### config.mk
export PLATFORM = asap7
export DESIGN_NAME = pin_entry_collector
export DESIGN_NICKNAME = d
export VERILOG_FILES = /design/src/rtl/pin_entry_collector.sv
export SDC_FILE = /design/constraint.sdc
export NUM_CORES = 1
export LEC_CHECK = 0
export ABC_AREA = 1
export BUFFER_PORTS_ARGS = -buffer_cell BUFx2_ASAP7_75t_R
export CAP_MARGIN = 20
export CORE_UTILIZATION = 40
export CORNER = WC
export CTS_BUF_LIST = BUFx16f_ASAP7_75t_R
export DETAILED_ROUTE_END_ITERATION = 16
export HOLD_SLACK_MARGIN = 6.0
export SLEW_MARGIN = 15
export SYNTH_ARGS = -nofsm -noshare
export SYNTH_HDL_FRONTEND = slang
export SYNTH_SLANG_ARGS = --single-unit
### constraint.sdc
# times in ps, capacitances in fF
create_clock -name clk -period 572 [get_ports clk]
set_input_delay 28.6 -clock clk [delete_from_list [all_inputs] [get_ports clk]]
set_output_delay 28.6 -clock clk [all_outputs]
set_load 1 [all_outputs]
### src/rtl/pin_entry_collector.sv
// rtl/pin_entry_collector.sv - keypad digit collector producing a packed PIN with enter/short/timeout strobes
module pin_entry_collector #(
    parameter int DIGITS  = 4,
    parameter int TIMEOUT = 1000,
    parameter int TW      = 10
) (
    input  logic                clk,
    input  logic                rstn,
    input  logic                key_valid,
    input  logic [3:0]          key_code,
    input  logic                key_enter,
    input  logic                key_clear,
    output logic [4*DIGITS-1:0] pin_out,
    output logic                pin_enter,
    output logic [2:0]          digit_cnt,
    output logic                full,
    output logic                short_err,
    output logic                timeout
);

    localparam int            PW       = 4 * DIGITS;
    localparam logic [2:0]    FULL_CNT = 3'(DIGITS);
    localparam logic [TW-1:0] IDLE_MAX = TW'(TIMEOUT - 1);

    logic          key_valid_q, key_valid_d;
    logic          key_enter_q, key_enter_d;
    logic          key_clear_q, key_clear_d;
    logic [PW-1:0] buf_q, buf_d;
    logic [2:0]    cnt_q, cnt_d;
    logic [PW-1:0] pin_out_q, pin_out_d;
    logic          enter_pend_q, enter_pend_d;
    logic          pin_enter_q, pin_enter_d;
    logic          short_err_q, short_err_d;
    logic          timeout_q, timeout_d;
    logic [TW-1:0] idle_q, idle_d;

    logic valid_ev, enter_ev, clear_ev;

    always_comb begin
        valid_ev     = key_valid & ~key_valid_q;
        enter_ev     = key_enter & ~key_enter_q;
        clear_ev     = key_clear & ~key_clear_q;

        key_valid_d  = key_valid;
        key_enter_d  = key_enter;
        key_clear_d  = key_clear;
        buf_d        = buf_q;
        cnt_d        = cnt_q;
        pin_out_d    = pin_out_q;
        enter_pend_d = 1'b0;
        // pin_enter trails the pin_out load by one cycle so the word is already stable
        pin_enter_d  = enter_pend_q;
        short_err_d  = 1'b0;
        timeout_d    = 1'b0;
        idle_d       = idle_q;

        if (clear_ev) begin
            buf_d  = '0;
            cnt_d  = '0;
            idle_d = '0;
        end else if (enter_ev) begin
            if (cnt_q == FULL_CNT) begin
                pin_out_d    = buf_q;
                enter_pend_d = 1'b1;
            end else begin
                short_err_d  = 1'b1;
            end
            buf_d  = '0;
            cnt_d  = '0;
            idle_d = '0;
        end else if (valid_ev) begin
            if (cnt_q < FULL_CNT) begin
                buf_d = {buf_q[PW-5:0], key_code};
                cnt_d = cnt_q + 3'd1;
            end
            idle_d = '0;
        end else if (cnt_q == 3'd0) begin
            idle_d = '0;
        end else if (idle_q == IDLE_MAX) begin
            buf_d     = '0;
            cnt_d     = '0;
            idle_d    = '0;
            timeout_d = 1'b1;
        end else begin
            idle_d = idle_q + TW'(1);
        end
    end

    always_ff @(posedge clk or posedge rstn) begin
        if (rstn) begin
            key_valid_q  <= 1'b0;
            key_enter_q  <= 1'b0;
            key_clear_q  <= 1'b0;
            buf_q        <= '0;
            cnt_q        <= '0;
            pin_out_q    <= '0;
            enter_pend_q <= 1'b0;
            pin_enter_q  <= 1'b0;
            short_err_q  <= 1'b0;
            timeout_q    <= 1'b0;
            idle_q       <= '0;
        end else begin
            key_valid_q  <= key_valid_d;
            key_enter_q  <= key_enter_d;
            key_clear_q  <= key_clear_d;
            buf_q        <= buf_d;
            cnt_q        <= cnt_d;
            pin_out_q    <= pin_out_d;
            enter_pend_q <= enter_pend_d;
            pin_enter_q  <= pin_enter_d;
            short_err_q  <= short_err_d;
            timeout_q    <= timeout_d;
            idle_q       <= idle_d;
        end
    end

    assign pin_out   = pin_out_q;
    assign pin_enter = pin_enter_q;
    assign digit_cnt = cnt_q;
    assign full      = (cnt_q == FULL_CNT);
    assign short_err = short_err_q;
    assign timeout   = timeout_q;

endmodule

### asap7_excerpts/config.mk
# Some lines of asap7/config.mk
# The design's config.mk overrides what is set with ?=.
export DONT_USE_CELLS          = *x1p*_ASAP7* *xp*_ASAP7*
export DONT_USE_CELLS          += SDF* ICG*
export IO_PLACER_H             ?= M4
export IO_PLACER_V             ?= M5
export MIN_ROUTING_LAYER       ?= M2
export MIN_CLK_ROUTING_LAYER   ?= M4
export MAX_ROUTING_LAYER       ?= M7
### asap7_excerpts/tech.lef
# Some lines of asap7/lef/asap7_tech_1x_201209.lef
LAYER M1
  TYPE ROUTING ;
  DIRECTION VERTICAL ;
  PITCH 0.036 ;
  WIDTH 0.018 ;
END M1
LAYER M2
  TYPE ROUTING ;
  DIRECTION HORIZONTAL ;
  WIDTH 0.018 ;
  PITCH 0.045 0.036 ;
END M2
LAYER M3
  TYPE ROUTING ;
  DIRECTION VERTICAL ;
  PITCH 0.036 ;
  WIDTH 0.018 ;
END M3
LAYER M4
  TYPE ROUTING ;
  DIRECTION HORIZONTAL ;
  PITCH 0.048 ;
  WIDTH 0.024 ;
END M4
LAYER M5
  TYPE ROUTING ;
  DIRECTION VERTICAL ;
  PITCH 0.048 ;
  WIDTH 0.024 ;
END M5
LAYER M6
  TYPE ROUTING ;
  DIRECTION HORIZONTAL ;
  PITCH 0.064 ;
  WIDTH 0.032 ;
END M6
LAYER M7
  TYPE ROUTING ;
  DIRECTION VERTICAL ;
  PITCH 0.064 ;
  WIDTH 0.032 ;
  TYPE ROUTING ;
  DIRECTION VERTICAL ;
END M7
# Some lines of asap7/lef/asap7sc7p5t_28_R_1x_220121a.lef
SITE asap7sc7p5t
  CLASS CORE ;
  SIZE 0.054 BY 0.270 ;
END asap7sc7p5t
### asap7_excerpts/setRC.tcl
# Some lines of asap7/setRC.tcl
# Resistance in kohm and capacitance in fF, per um of wire. Final timing uses extracted values instead.
set_layer_rc -layer M2 -resistance 4.62311E-02 -capacitance 1.84542E-01
set_layer_rc -layer M3 -resistance 3.63251E-02 -capacitance 1.53955E-01
set_layer_rc -layer M4 -resistance 2.03083E-02 -capacitance 1.89434E-01
set_layer_rc -layer M5 -resistance 1.93005E-02 -capacitance 1.71593E-01
set_layer_rc -layer M6 -resistance 1.18619E-02 -capacitance 1.76146E-01
set_layer_rc -layer M7 -resistance 1.25311E-02 -capacitance 1.47030E-01
set_wire_rc -signal -resistance 3.23151E-02 -capacitance 1.73323E-01
set_wire_rc -clock -resistance 5.13971E-02 -capacitance 1.44549E-01
### asap7_excerpts/cells.lib
/* An excerpt, not the whole library; the values are those that the flow read. It holds, for a
   selection of cell families, the type with the most instances after synthesis of the first run.
   Some cells of the worst setup path after layout of the first run are included. Some of that
   path's arcs have their delay table, in full. Units and nominal conditions, the same in each file,
   are given once. Everything else is left out. */
/* asap7/lib/NLDM/asap7sc7p5t_INVBUF_RVT_SS_nldm_220122.lib.gz */
library (asap7sc7p5t_INVBUF_RVT_SS_nldm_211120) {
  delay_model : table_lookup;
  capacitive_load_unit (1,ff);
  leakage_power_unit : "1pW";
  time_unit : "1ps";
  voltage_unit : "1V";
  nom_temperature : 100;
  nom_voltage : 0.63;
  operating_conditions (PVT_0P63V_100C) {
    process : 1;
    temperature : 100;
    voltage : 0.63;
  }
  lu_table_template (delay_template_7x7_x1) {
    variable_1 : input_net_transition;
    variable_2 : total_output_net_capacitance;
  }
  cell (BUFx2_ASAP7_75t_R) {
    area : 0.0729;
    pin (Y) {
      direction : output;
      function : "A";
      timing () {
        related_pin : "A";
        timing_sense : positive_unate;
        timing_type : combinational;
        cell_rise (delay_template_7x7_x1) {
          index_1 ("5, 10, 20, 40, 80, 160, 320");
          index_2 ("1.44, 2.88, 5.76, 11.52, 23.04, 46.08, 92.16");
          values ( \
            "24.4071, 29.7048, 39.3654, 58.0474, 95.0163, 168.819, 316.285", \
            "26.3042, 31.6256, 41.1868, 59.9505, 96.839, 170.67, 318.201", \
            "29.897, 35.1704, 44.8399, 63.53, 100.531, 174.337, 321.807", \
            "36.702, 41.9959, 51.6744, 70.2806, 107.291, 181.112, 328.579", \
            "46.8935, 52.3365, 62.1418, 80.8792, 117.768, 191.583, 339.081", \
            "60.9308, 66.7068, 76.5867, 95.437, 132.318, 205.994, 353.48", \
            "79.8397, 86.3696, 96.8407, 115.442, 152.355, 226.391, 373.977" \
          );
        }
      }
    }
    pin (A) {
      direction : input;
      capacitance : 0.5065;
    }
  }
  cell (INVx1_ASAP7_75t_R) {
    area : 0.04374;
    leakage_power () {
      value : 707.158;
    }
    pin (Y) {
      direction : output;
      function : "!A";
    }
    pin (A) {
      direction : input;
      capacitance : 0.578766;
    }
  }
  cell (INVx8_ASAP7_75t_R) {
    area : 0.1458;
    pin (Y) {
      direction : output;
      function : "!A";
      timing () {
        related_pin : "A";
        timing_sense : negative_unate;
        timing_type : combinational;
        cell_rise (delay_template_7x7_x1) {
          index_1 ("5, 10, 20, 40, 80, 160, 320");
          index_2 ("5.76, 11.52, 23.04, 46.08, 92.16, 184.32, 368.64");
          values ( \
            "9.52293, 14.3018, 23.706, 42.4572, 79.8826, 154.721, 304.386", \
            "11.2553, 16.0894, 25.5261, 44.2552, 81.6296, 156.46, 306.132", \
            "14.7545, 19.7592, 29.1738, 47.8758, 85.283, 160.142, 309.633", \
            "19.4436, 26.3341, 36.6759, 55.4837, 92.8029, 167.905, 317.213", \
            "25.5832, 35.2043, 49.5075, 70.6011, 107.781, 182.394, 331.601", \
            "33.3801, 46.459, 66.4407, 95.9573, 138.404, 212.901, 361.836", \
            "43.1023, 61.1706, 88.7555, 129.175, 188.115, 273.699, 423.239" \
          );
        }
      }
    }
    pin (A) {
      direction : input;
      capacitance : 4.27389;
    }
  }
}
/* asap7/lib/NLDM/asap7sc7p5t_SEQ_RVT_SS_nldm_220123.lib */
library (asap7sc7p5t_SEQ_RVT_SS_nldm_220123) {
  lu_table_template (delay_template_7x7) {
    variable_1 : input_net_transition;
    variable_2 : total_output_net_capacitance;
  }
  cell (DFFASRHQNx1_ASAP7_75t_R) {
    area : 0.37908;
    leakage_power () {
      value : 4004.39;
    }
    pin (QN) {
      direction : output;
      function : "IQN";
      timing () {
        related_pin : "CLK";
        timing_sense : non_unate;
        timing_type : rising_edge;
        cell_fall (delay_template_7x7) {
          index_1 ("5, 10, 20, 40, 80, 160, 320");
          index_2 ("0.72, 1.44, 2.88, 5.76, 11.52, 23.04, 46.08");
          values ( \
            "80.3453, 89.6984, 103.894, 124.444, 157.11, 215.258, 327.35", \
            "82.1774, 91.5516, 105.75, 126.286, 158.988, 217.08, 329.112", \
            "85.879, 95.2297, 109.433, 129.978, 162.66, 220.817, 332.963", \
            "92.7843, 102.134, 116.347, 136.878, 169.595, 227.733, 339.94", \
            "103.8, 113.186, 127.4, 147.952, 180.674, 238.76, 350.848", \
            "119.48, 128.851, 143.06, 163.615, 196.357, 254.443, 366.515", \
            "141.763, 151.05, 165.217, 185.76, 218.484, 276.574, 388.898" \
          );
        }
      }
    }
    pin (CLK) {
      direction : input;
      capacitance : 0.433982;
    }
    pin (D) {
      direction : input;
      capacitance : 0.527811;
    }
    pin (RESETN) {
      direction : input;
      capacitance : 0.704025;
    }
    pin (SETN) {
      direction : input;
      capacitance : 1.02641;
    }
    ff (IQN,IQNN) {
      clear : "!SETN";
      clocked_on : "CLK";
      next_state : "!D";
      preset : "!RESETN";
    }
  }
}
/* asap7/lib/NLDM/asap7sc7p5t_SIMPLE_RVT_SS_nldm_211120.lib.gz */
library (asap7sc7p5t_SIMPLE_RVT_SS_nldm_211120) {
  cell (NAND2x1_ASAP7_75t_R) {
    area : 0.08748;
    leakage_power () {
      value : 1019.9;
    }
    pin (Y) {
      direction : output;
      function : "(!A) + (!B)";
    }
    pin (A) {
      direction : input;
      capacitance : 0.924899;
    }
    pin (B) {
      direction : input;
      capacitance : 0.924444;
    }
  }
  cell (NOR2x1_ASAP7_75t_R) {
    area : 0.08748;
    leakage_power () {
      value : 1352.53;
    }
    pin (Y) {
      direction : output;
      function : "(!A * !B)";
    }
    pin (A) {
      direction : input;
      capacitance : 0.940205;
    }
    pin (B) {
      direction : input;
      capacitance : 0.955654;
    }
  }
}
# [Cells and area after synthesis of the first run, for the excerpt's cell types]
[synth_cells_by_type] cell="DFFASRHQNx1" n=52 area_um2=19.712
[synth_cells_by_type] cell="INVx1" n=50 area_um2=2.187
[synth_cells_by_type] cell="NAND2x1" n=48 area_um2=4.199
[synth_cells_by_type] cell="NOR2x1" n=29 area_um2=2.537
[synth_cells_by_type] cell="INVx8" n=1 area_um2=0.146
[synth_cells_by_type] cell="BUFx2" n=1 area_um2=0.073
[synth_cells_by_type] cell="types not in the excerpt (24)" n=109 area_um2=12.874
[synth_cells_by_type] cell="total" n=290 area_um2=41.728

# [Slew, load and delay along the final worst setup path of the first run]
# Extracted parasitics: loads include the wires, and delays are computed at the effective capacitance, not at the whole load.
[layout_path_start] path_type="register to output" launch_clk_at_ps=56.2
[layout_path_arcs] cell="DFFASRHQNx1" pins="CLK to QN" edges="rise to fall" input_wire_delay_ps=0.0 in_slew_ps=16.8 output_load_fF=9.66 cell_delay_ps=150.1 t_out_ps=206.3
[layout_path_arcs] cell="INVx8" pins="A to Y" edges="fall to rise" input_wire_delay_ps=1.6 in_slew_ps=130.4 output_load_fF=2.14 cell_delay_ps=23.1 t_out_ps=231.0
[layout_path_arcs] cell="AND3x1" pins="A to Y" edges="rise to rise" input_wire_delay_ps=0.1 in_slew_ps=31.1 output_load_fF=14.11 cell_delay_ps=126.3 t_out_ps=357.5
[layout_path_arcs] cell="BUFx2" pins="A to Y" edges="rise to rise" input_wire_delay_ps=3.9 in_slew_ps=218.1 output_load_fF=1.24 cell_delay_ps=66.9 t_out_ps=428.3
[layout_capture] arrival_ps=428.4 required_time_ps=543.4 path_slack_ps=115.0

==> metrics.txt, run 1 <==
M4 WL approximately 38 µm; total routed wirelength 644 µm; share of the core filled with cells 0.485; maximum number of buffers from clock root to sink 2; CP Cell Sequence INVx8 > AND3x1 > BUFx2; compound-cell area share of the yosys netlist 0.0723; final number of setup-violating endpoints 0; Top FF cell, synth DFFASRHQNx1; largest family of logic cells by synthesized area simple AND/OR/NAND/NOR gates; worst-path cell with the longest stage delay DFFASRHQNx1; TritonCTS clock tree built; worst r2r src digit_cnt[2]$_DFFE_PP0P_; first-iteration detailed-routing DRC count 80; first-pass GRT wire length between 1000 and 1500 µm; post-synthesis simple-gate area fraction 0.332; PostCTS Resize Cnt 0; overall power after layout 0.149 mW; Post-CTS Setup Inserts 0; Antenna Nets Post-Route 0; worst slew margin relative to its limit 0.318; clock insertion delay at the later pin of the skew report 57 ps; number of global-route vias before repair about 2.4k; Static Leakage approximately 510 nW; maximum net fanout on the critical path 19; cell area after synthesis 41.7 µm²; final RePlAce weighted congestion around 0.52; area inside the core boundary 101 µm²; layout cell share with drive strength beyond 1 0.247; number of top-level pins 32; # diodes 0; detailed placer's ending HPWL between 400 and 500 µm; detailed-route wire length per cell roughly 1.4 µm; top cells by area, synth DFFASRHQNx1 47%, NAND2x1 10%, NOR2x1 6.1%, NAND2x2 5.6%, INVx1 5.2%; Die Y-Extent 12.2 µm; most common cell in the netlist DFFASRHQNx1; TritonRoute pass-1 iters 2; vias between 2k and 2.5k; stage delay of the slowest cell on the critical path between 150 and 200 ps; die area ~150 µm²; Period Utilization, post-route 0.799; run status completed; Synth area leader DFFASRHQNx1; die outline width about 12 µm; TritonCTS sink count between 50 and 60; worst setup skew after layout 3.54 ps; number of warnings issued by yosys 1; total CTS buffers 5; synth cell count leaders 52 x DFFASRHQNx1, 50 x INVx1, 48 x NAND2x1; setup repair after global routing missed its margin false; number of endpoints with negative hold slack in the final report 0; H-tree levels 2; Cell variety after synth 30; sum of routed wire segments on M2 around 260 µm; clock-pin transition on the worst setup and hold timing paths about 17 ps; cell count of the worst reg-to-reg path 5; total power density per cell area between 3000 and 4000 nW/µm²; starting density of the core 0.411; Worst Path Required approximately 540 ps; maximum achievable frequency around 2.2 GHz; fraction of the mapped netlist area in adder cells 0; setup slack on the worst flop-to-flop path ~120 ps; path category of the worst min-delay check input port to asynchronous set/reset pin; global-route total usage across every layer 0.0552; post-synth top area share 0.472; global route total overflow 0; clock root cell BUFx16f; Tightest Pin Transition around 220 ps; post-synthesis xor/xnor area fraction 0.0154; pin count of the biggest net entering global routing 30; final hold slack 12.6 ps; Avg Cell Area, Syn ~0.14 µm²; final count of pins violating max slew 0; hold bufs inserted after CTS 6; Worst Path Arrival ~430 ps; kind of start point of the critical path flop; setup_tns 0 ps; # rows 37; kind of end point of the critical path primary output; input/output buffers 31; shortest clock period the worst path allows after layout around 460 ps; number of vias per cell 5.36; Max Cap Violations 0; cell total after placement between 400 and 500; area growth from synthesis to final layout 18.0%; worst vdd ir 1.72 mV; net count reported at finish slightly below 400; number of remaining DRC errors 0; Async S/R FF share, synth 1.00; register bit total from synthesis 52; reg-to-reg endpoint pin_out[3]$_DFFE_PP0P_; Crit Path Category flop to primary output; post-layout instance count excluding filler cells about 450; cell count after synthesis 290; M3 routed WL 331 µm; fraction of the yosys area taken by sequential cells 0.472
## cell families after synthesis
group / Yosys count
and+or+nand+nor: 138
buffers and inverters: 65
DFF: 52
AOI/OAI and AO/OA: 30
xor gates and xnor gates: 4
other: 1
## stage by stage
step / setup slack, ps / cell area (µm²)
floorplan: 199 / 44.0
global placement: 129 / 46.7
detailed placement: 125 / 46.7
CTS: 113 / 49.0
global route: 102 / 49.2
finish: 115 / 49.2
## layout by cell type, fill, tap and decap left out
| cell | netlist | final |
|---|---|---|
| DFFASRHQNx1 | 52 | 52 |
| TIEHIx1 | 1 | 52 |
| INVx1 | 50 | 50 |
| NAND2x1 | 48 | 48 |
| BUFx2 | 1 | 37 |
| NOR2x1 | 29 | 29 |
| AND3x1 | 19 | 19 |
| NAND2x2 | 16 | 16 |
| AO21x1 | 14 | 14 |
| AND2x2 | 9 | 9 |
| NAND3x1 | 5 | 5 |
| AO21x2 | 5 | 5 |
| BUFx16f | 0 | 5 |
| INVx2 | 2 | 4 |
| OAI21x1 | 4 | 4 |
| AOI21x1 | 4 | 4 |
| AND4x1 | 4 | 4 |
| NOR2x2 | 3 | 3 |
| XOR2x2 | 3 | 3 |
| BUFx3 | 1 | 3 |
| NOR3x1 | 2 | 2 |
| OR3x1 | 2 | 2 |
| OA21x2 | 2 | 2 |
| OAI22x1 | 1 | 1 |
| INVx8 | 1 | 1 |
| AND2x6 | 1 | 1 |
| INVx6 | 1 | 1 |
| XNOR2x2 | 1 | 1 |
| INVx3 | 0 | 1 |
| BUFx6f | 4 | 1 |
| BUFx4f | 1 | 1 |
## cell type report
| type | instances | area (µm²) |
|---|---|---|
| flip-flops and latches | 52 | 19.7 |
| clock buffers | 5 | 1.60 |
| multi-input cells | 172 | 17.5 |
| clock inverters | 3 | 0.175 |
| inverters | 54 | 2.58 |
| tie cells | 52 | 2.27 |
| fillers | 542 | 52.2 |
| repair buffers | 42 | 3.22 |
| well taps | 74 | 2.16 |
## registers in the layout, indices dropped and copies added (netlist names)
signal / count
key_enter_q: 1
pin_enter: 1
idle_q: 10
short_err: 1
key_clear_q: 1
enter_pend_q: 1
buf_q: 16
key_valid_q: 1
pin_out: 16
timeout: 1
digit_cnt: 3
## worst max-delay path, delay by kind of cell (launching register included)
kind	cells	cell delay (ps)
DFF	1	150
and+or+nand+nor	1	126
buffers and inverters	2	90
## how the worst max path moves through the flow
stage	endpoint	depth (start not counted)	from	slack, ps
finish	full	3	digit_cnt[2]$_DFFE_PP0P_	115
global route	full	3	digit_cnt[2]$_DFFE_PP0P_	102
CTS	full	3	digit_cnt[2]$_DFFE_PP0P_	113
detailed placement	pin_out[4]$_DFFE_PP0P_	5	digit_cnt[2]$_DFFE_PP0P_	125
global placement	pin_out[4]$_DFFE_PP0P_	5	digit_cnt[2]$_DFFE_PP0P_	129
floorplan	digit_cnt[1]$_DFFE_PP0P_	9	key_enter_q$_DFF_PP0_	199
## per-layer routing
metal,vias to the layer above,part of all wire,global-route usage
M7,-,0,0
M6,0,0,0
M5,0,0.028,0.0149
M4,22,0.059,0.0176
M3,77,0.51,0.115
M2,1337,0.40,0.122
M1,996,-,-
## power breakdown
| group | switching, mW | total [mW] | internal, mW |
|---|---|---|---|
| clock | 0.0308 | 0.0792 | 0.0484 |
| combinational | 0.0132 | 0.0188 | 0.00522 |
| sequential | 0.00114 | 0.0507 | 0.0495 |
No activity file was read; power rests on OpenSTA's default activity.
==> run 2, diff against run 1 <==
clock period = 440 ps   (was 572 ps; I/O delays follow)
==> metrics.txt, run 2 (synthesis gave the netlist of run 1 again) <==
first-pass GRT wire length 1130 µm (+3.2%); clock-pin transition on the worst setup and hold timing paths 18 ps (about the same); pin count of the biggest net entering global routing 33 (+10%); vias 2513 (+3.3%); detailed placer's ending HPWL 474 µm (+3.0%); final number of setup-violating endpoints 0 (unchanged); net count reported at finish 392 (+1.0%); detailed-route wire length per cell 1.43 µm (+0.51%); worst hold path startpoint key_code[1]; total routed wirelength 653 µm (+1.4%); global-route total usage across every layer 0.0579 (+0.00271); layout cell share with drive strength beyond 1 0.258 (+0.0104); number of endpoints with negative hold slack in the final report 0 (unchanged); number of global-route vias before repair 2536 (+4.4%); number of remaining DRC errors 0 (unchanged); worst slew margin relative to its limit 0.546 (+0.228); H-tree levels 2 (unchanged); Worst Hold Depth 4; number of fill cells 544 (+0.37%); kind of end point of the critical path primary output; shortest clock period the worst path allows after layout ~400 ps; maximum number of buffers from clock root to sink 2 (unchanged); worst path setup slack after routing 34.0 ps (-81.0 ps); kind of start point of the critical path flop; Tightest Pin Transition 145 ps (-72.8 ps); worst r2r src digit_cnt[2]$_DFFE_PP0P_; Worst Path Required 418 ps (-125 ps); Antenna Nets Post-Route 0 (unchanged); worst vdd ir 1.89 mV (+10%); Max Cap Violations 0 (unchanged); # rows 37 (unchanged); maximum net fanout on the critical path 14 (-5); input/output buffers 31 (unchanged); post-layout instance count excluding filler cells 458 (+0.88%); number of top-level pins 32 (unchanged); area taken by multi-input logic gates 17.5 µm² (unchanged); setup repair after global routing missed its margin false; TritonCTS sink count 52 (unchanged); worst setup skew after layout 3.81 ps (+0.275 ps); setup slack on the worst flop-to-flop path 42 ps (-82 ps); Seq. cell area 19.7 µm² (unchanged); global route total overflow 0 (unchanged); reg-to-reg endpoint buf_q[5]$_DFFE_PP0P_; maximum achievable frequency between 2 and 2.5 GHz; Crit Path Category flop to primary output; worst hold endpoint buf_q[1]$_DFFE_PP0P_; first-iteration detailed-routing DRC count 50 (-38%); area inside the core boundary 101 µm² (unchanged); final RePlAce weighted congestion 0.515 (-0.62%); Static Leakage 517 nW (+2.2%); die outline width 12.2 µm (unchanged); path category of the worst min-delay check input port to flop; Worst Path Arrival 384 ps (-44 ps); cell count of the worst reg-to-reg path 6 (+1); setup_tns 0 ps (unchanged); dpl ws 40.6 ps (-84.7 ps); total power density per cell area 3970 nW/µm² (+31%); clock insertion delay at the later pin of the skew report 57 ps (about the same); Post-CTS Setup Inserts 0 (unchanged); cell total after placement 443 (+1.1%); area growth from synthesis to final layout 18.9%; commonest cells after routing, fill and taps aside 52 x DFFASRHQNx1, 52 x TIEHIx1, 49 x INVx1; starting density of the core 0.411 (unchanged); run status completed; Period Utilization, post-route 0.923; number of vias per cell 5.49 (+2.4%); clock root cell BUFx16f; # diodes 0 (unchanged); die area 149 µm² (unchanged); total CTS buffers 5 (unchanged); TritonCTS clock tree built; final count of pins violating max slew 0 (unchanged); Die Y-Extent 12.2 µm (unchanged); TritonRoute pass-1 iters 3 (+1)
[run 2: layout make-up]
class / count / share of cell area
clock buffer: 5 / 0.0323
inverter: 54 / 0.0520
multi-input combinational: 172 / 0.353
sequential: 52 / 0.397
tie: 52 / 0.0458
tap: 74 / 0.0435
timing repair buffer: 46 / 0.0720
clock inverter: 3 / 0.00470
[run 2: worst max path at each step]
stage	startpoint	to	slack [ps]	depth (start not counted)
finish	digit_cnt[2]$_DFFE_PP0P_	full	34	4
detailed placement	idle_q[4]$_DFF_PP0_	idle_q[8]$_DFF_PP0_	41	7
global route	digit_cnt[2]$_DFFE_PP0P_	full	21	4
CTS	digit_cnt[2]$_DFFE_PP0P_	full	32	4
global placement	idle_q[4]$_DFF_PP0_	buf_q[0]$_DFFE_PP0P_	46	8
floorplan	key_enter_q$_DFF_PP0_	digit_cnt[1]$_DFFE_PP0P_	67	9
[run 2: power by group]
part           internal, mW  switching [mW]  total, mW
Clock                0.0636          0.0426      0.106
Sequential           0.0643         0.00124     0.0657
Combinational       0.00727          0.0174     0.0251
[run 2: per-stage QoR]
step,power (mW),hold WS (ps),util,instance area (µm²)
4_1_cts,0.199,22.1,0.489,49.6
2_1_floorplan,0.0897,3.14,-,44.0
3_5_place_dp,0.0914,33.9,0.466,47.3
3_3_place_gp,0.0913,33.1,0.466,47.3
5_1_grt,0.204,23.5,0.489,49.6
6_report,0.197,22.4,0.489,49.6
[run 2: what timing repair did]
action                     in CTS  in global routing
setup endpoints to repair       0                  0
resized for setup               0                  0
hold buffers                    7                  0
hold endpoints to repair       23                  0
[run 2: routing by layer]
layer | track usage | wire (µm) | vias to the layer above
M7 | 0 | 0 | -
M6 | 0 | 0 | 0
M5 | 0.0188 | 22 | 0
M4 | 0.0171 | 30 | 23
M3 | 0.123 | 337 | 69
M2 | 0.123 | 262 | 1417
M1 | - | - | 1004
[run 2: worst max-delay path: stages (launching register included)]
cell and delay [ps]:
DFFASRHQNx1 145, INVx8 23, AND3x1 72, BUFx6f 52, BUFx2 33
==> run 3, diff against run 2 <==
BUFFER_PORTS_ARGS = default   (was -buffer_cell BUFx2_ASAP7_75t_R)
DONT_BUFFER_PORTS = 1   (was default)
==> metrics.txt, run 3 (synthesis gave the netlist of run 1 again) <==
run status completed; worst vdd ir 2.29 mV (+21%); shortest clock period the worst path allows after layout 414 ps (+7.92 ps); PostCTS Resize Cnt 0 (unchanged); area growth from synthesis to final layout 14.9%; final count of pins violating max slew 0 (unchanged); dpl ws 28.4 ps (-12.2 ps); starting density of the core 0.411 (unchanged); net count reported at finish 368 (-6.1%); Worst Path Arrival 438 ps (+54 ps); Post-CTS Setup Inserts 0 (unchanged); share of the core filled with cells 0.473 (-0.0167); setup_tns 0 ps (unchanged); cell count of the worst reg-to-reg path 7 (+1); final number of setup-violating endpoints 0 (unchanged); Antenna Nets Post-Route 0 (unchanged); global route total overflow 0 (unchanged); maximum achievable frequency 2.42 GHz (-1.9%); total CTS buffers 5 (unchanged); worst setup skew after layout 3.72 ps (-0.0936 ps); clock root cell BUFx16f; overall power after layout 0.200 mW (+1.6%); H-tree levels 2 (unchanged); global-route total usage across every layer 0.0556 (-0.00233); number of vias per cell 5.48 (about the same); input/output buffers 0 (-100%); TritonCTS sink count 52 (unchanged); die area 149 µm² (unchanged); Post-Place Cell Area 45.0 µm² (-4.9%); commonest cells after routing, fill and taps aside 52 x DFFASRHQNx1, 52 x TIEHIx1, 49 x INVx1; Tightest Pin Transition 187 ps (+41.2 ps); # rows 37 (unchanged); clock-pin transition on the worst setup and hold timing paths 19 ps (about the same); worst r2r src digit_cnt[2]$_DFFE_PP0P_; reg-to-reg endpoint buf_q[1]$_DFFE_PP0P_; maximum number of buffers from clock root to sink 2 (unchanged); # diodes 0 (unchanged); area inside the core boundary 101 µm² (unchanged); kind of end point of the critical path flop; setup slack on the worst flop-to-flop path 26 ps (-16 ps); total routed wirelength 619 µm (-5.2%); clock insertion delay at the later pin of the skew report 58 ps (about the same); Crit Path Category flop to flop; kind of start point of the critical path flop; number of endpoints with negative hold slack in the final report 0 (unchanged); worst path setup slack after routing 26.1 ps (-7.92 ps); setup repair after global routing missed its margin false; detailed-route wire length per cell 1.43 µm (about the same); maximum net fanout on the critical path 10 (-4); Max Cap Violations 0 (unchanged); Period Utilization, post-route 0.941 (+0.0180); total power density per cell area 4180 nW/µm² (+5.2%); Die Y-Extent 12.2 µm (unchanged); number of global-route vias before repair 2417 (-4.7%); first-pass GRT wire length 1080 µm (-4.4%); number of fill cells 537 (-1.3%); die outline width 12.2 µm (unchanged); Static Leakage 467 nW (-9.6%); post-layout instance count excluding filler cells 434 (-5.2%); detailed placer's ending HPWL 468 µm (-1.2%); Worst Path Required 464 ps (+46 ps); number of top-level pins 32 (unchanged); first-iteration detailed-routing DRC count 42 (-16%); pin count of the biggest net entering global routing 29 (-12%); number of remaining DRC errors 0 (unchanged); path category of the worst min-delay check input port to asynchronous set/reset pin; TritonCTS clock tree built; final hold slack 13.2 ps (-9.24 ps); vias 2379 (-5.3%); worst slew margin relative to its limit 0.417 (-0.129); final RePlAce weighted congestion 0.516 (+0.17%); final design area excluding fillers 47.9 µm² (-3.4%); TritonRoute pass-1 iters 3 (unchanged); layout cell share with drive strength beyond 1 0.208 (-0.0495); cell total after placement 412 (-7.0%)
==> run 3: worst max-delay path, stage by stage (launching register included) <==
cell	delay [ps]
DFFASRHQNx1	140
BUFx2	59
NOR2x1	21
NOR2x1	19
AOI21x1	21
BUFx2	62
NAND2x1	33
NAND2x2	24
==> run 3: final cells by class <==
type                       instances  area (µm²)  area share
sequential                        52        19.7       0.411
multi-input combinational        172        17.5       0.365
inverter                          54        2.58      0.0538
tie                               52        2.27      0.0474
tap                               74        2.16      0.0450
timing repair buffer              22        1.78      0.0371
clock buffer                       5        1.60      0.0335
clock inverter                     3       0.335     0.00700
==> run 3: report_power, final <==
part | internal [mW] | switching, mW | leakage, nW
clock | 0.0654 | 0.0452 | 41.4
combinational | 0.00664 | 0.0168 | 329
sequential | 0.0643 | 0.00143 | 96.1
total | 0.136 | 0.0634 | 467
==> run 3: layer usage <==
layer | share of wire | vias to the layer above | wire [µm] | GRT usage
M1 | - | 956 | - | -
M2 | 0.38 | 1334 | 233 | 0.117
M3 | 0.52 | 64 | 323 | 0.119
M4 | 0.066 | 25 | 41 | 0.0184
M5 | 0.032 | 0 | 20 | 0.0169
M6 | 0 | 0 | 0 | 0
M7 | 0 | - | 0 | 0
==> run 3: what timing repair did <==
| item | 4_1_cts | 5_1_grt |
|---|---|---|
| endpoints found under the setup margin | 0 | 0 |
| hold buffers | 14 | 0 |
| endpoints found under the hold margin | 34 | 0 |
==> run 3: worst max path at each step <==
stage / startpoint / end / slack [ps]
CTS: digit_cnt[2]$_DFFE_PP0P_ / buf_q[0]$_DFFE_PP0P_ / 25
global route: digit_cnt[2]$_DFFE_PP0P_ / buf_q[4]$_DFFE_PP0P_ / 13
finish: digit_cnt[2]$_DFFE_PP0P_ / buf_q[1]$_DFFE_PP0P_ / 26
floorplan: key_enter_q$_DFF_PP0_ / digit_cnt[1]$_DFFE_PP0P_ / 67
detailed placement: digit_cnt[2]$_DFFE_PP0P_ / buf_q[0]$_DFFE_PP0P_ / 28
global placement: digit_cnt[2]$_DFFE_PP0P_ / buf_q[0]$_DFFE_PP0P_ / 33
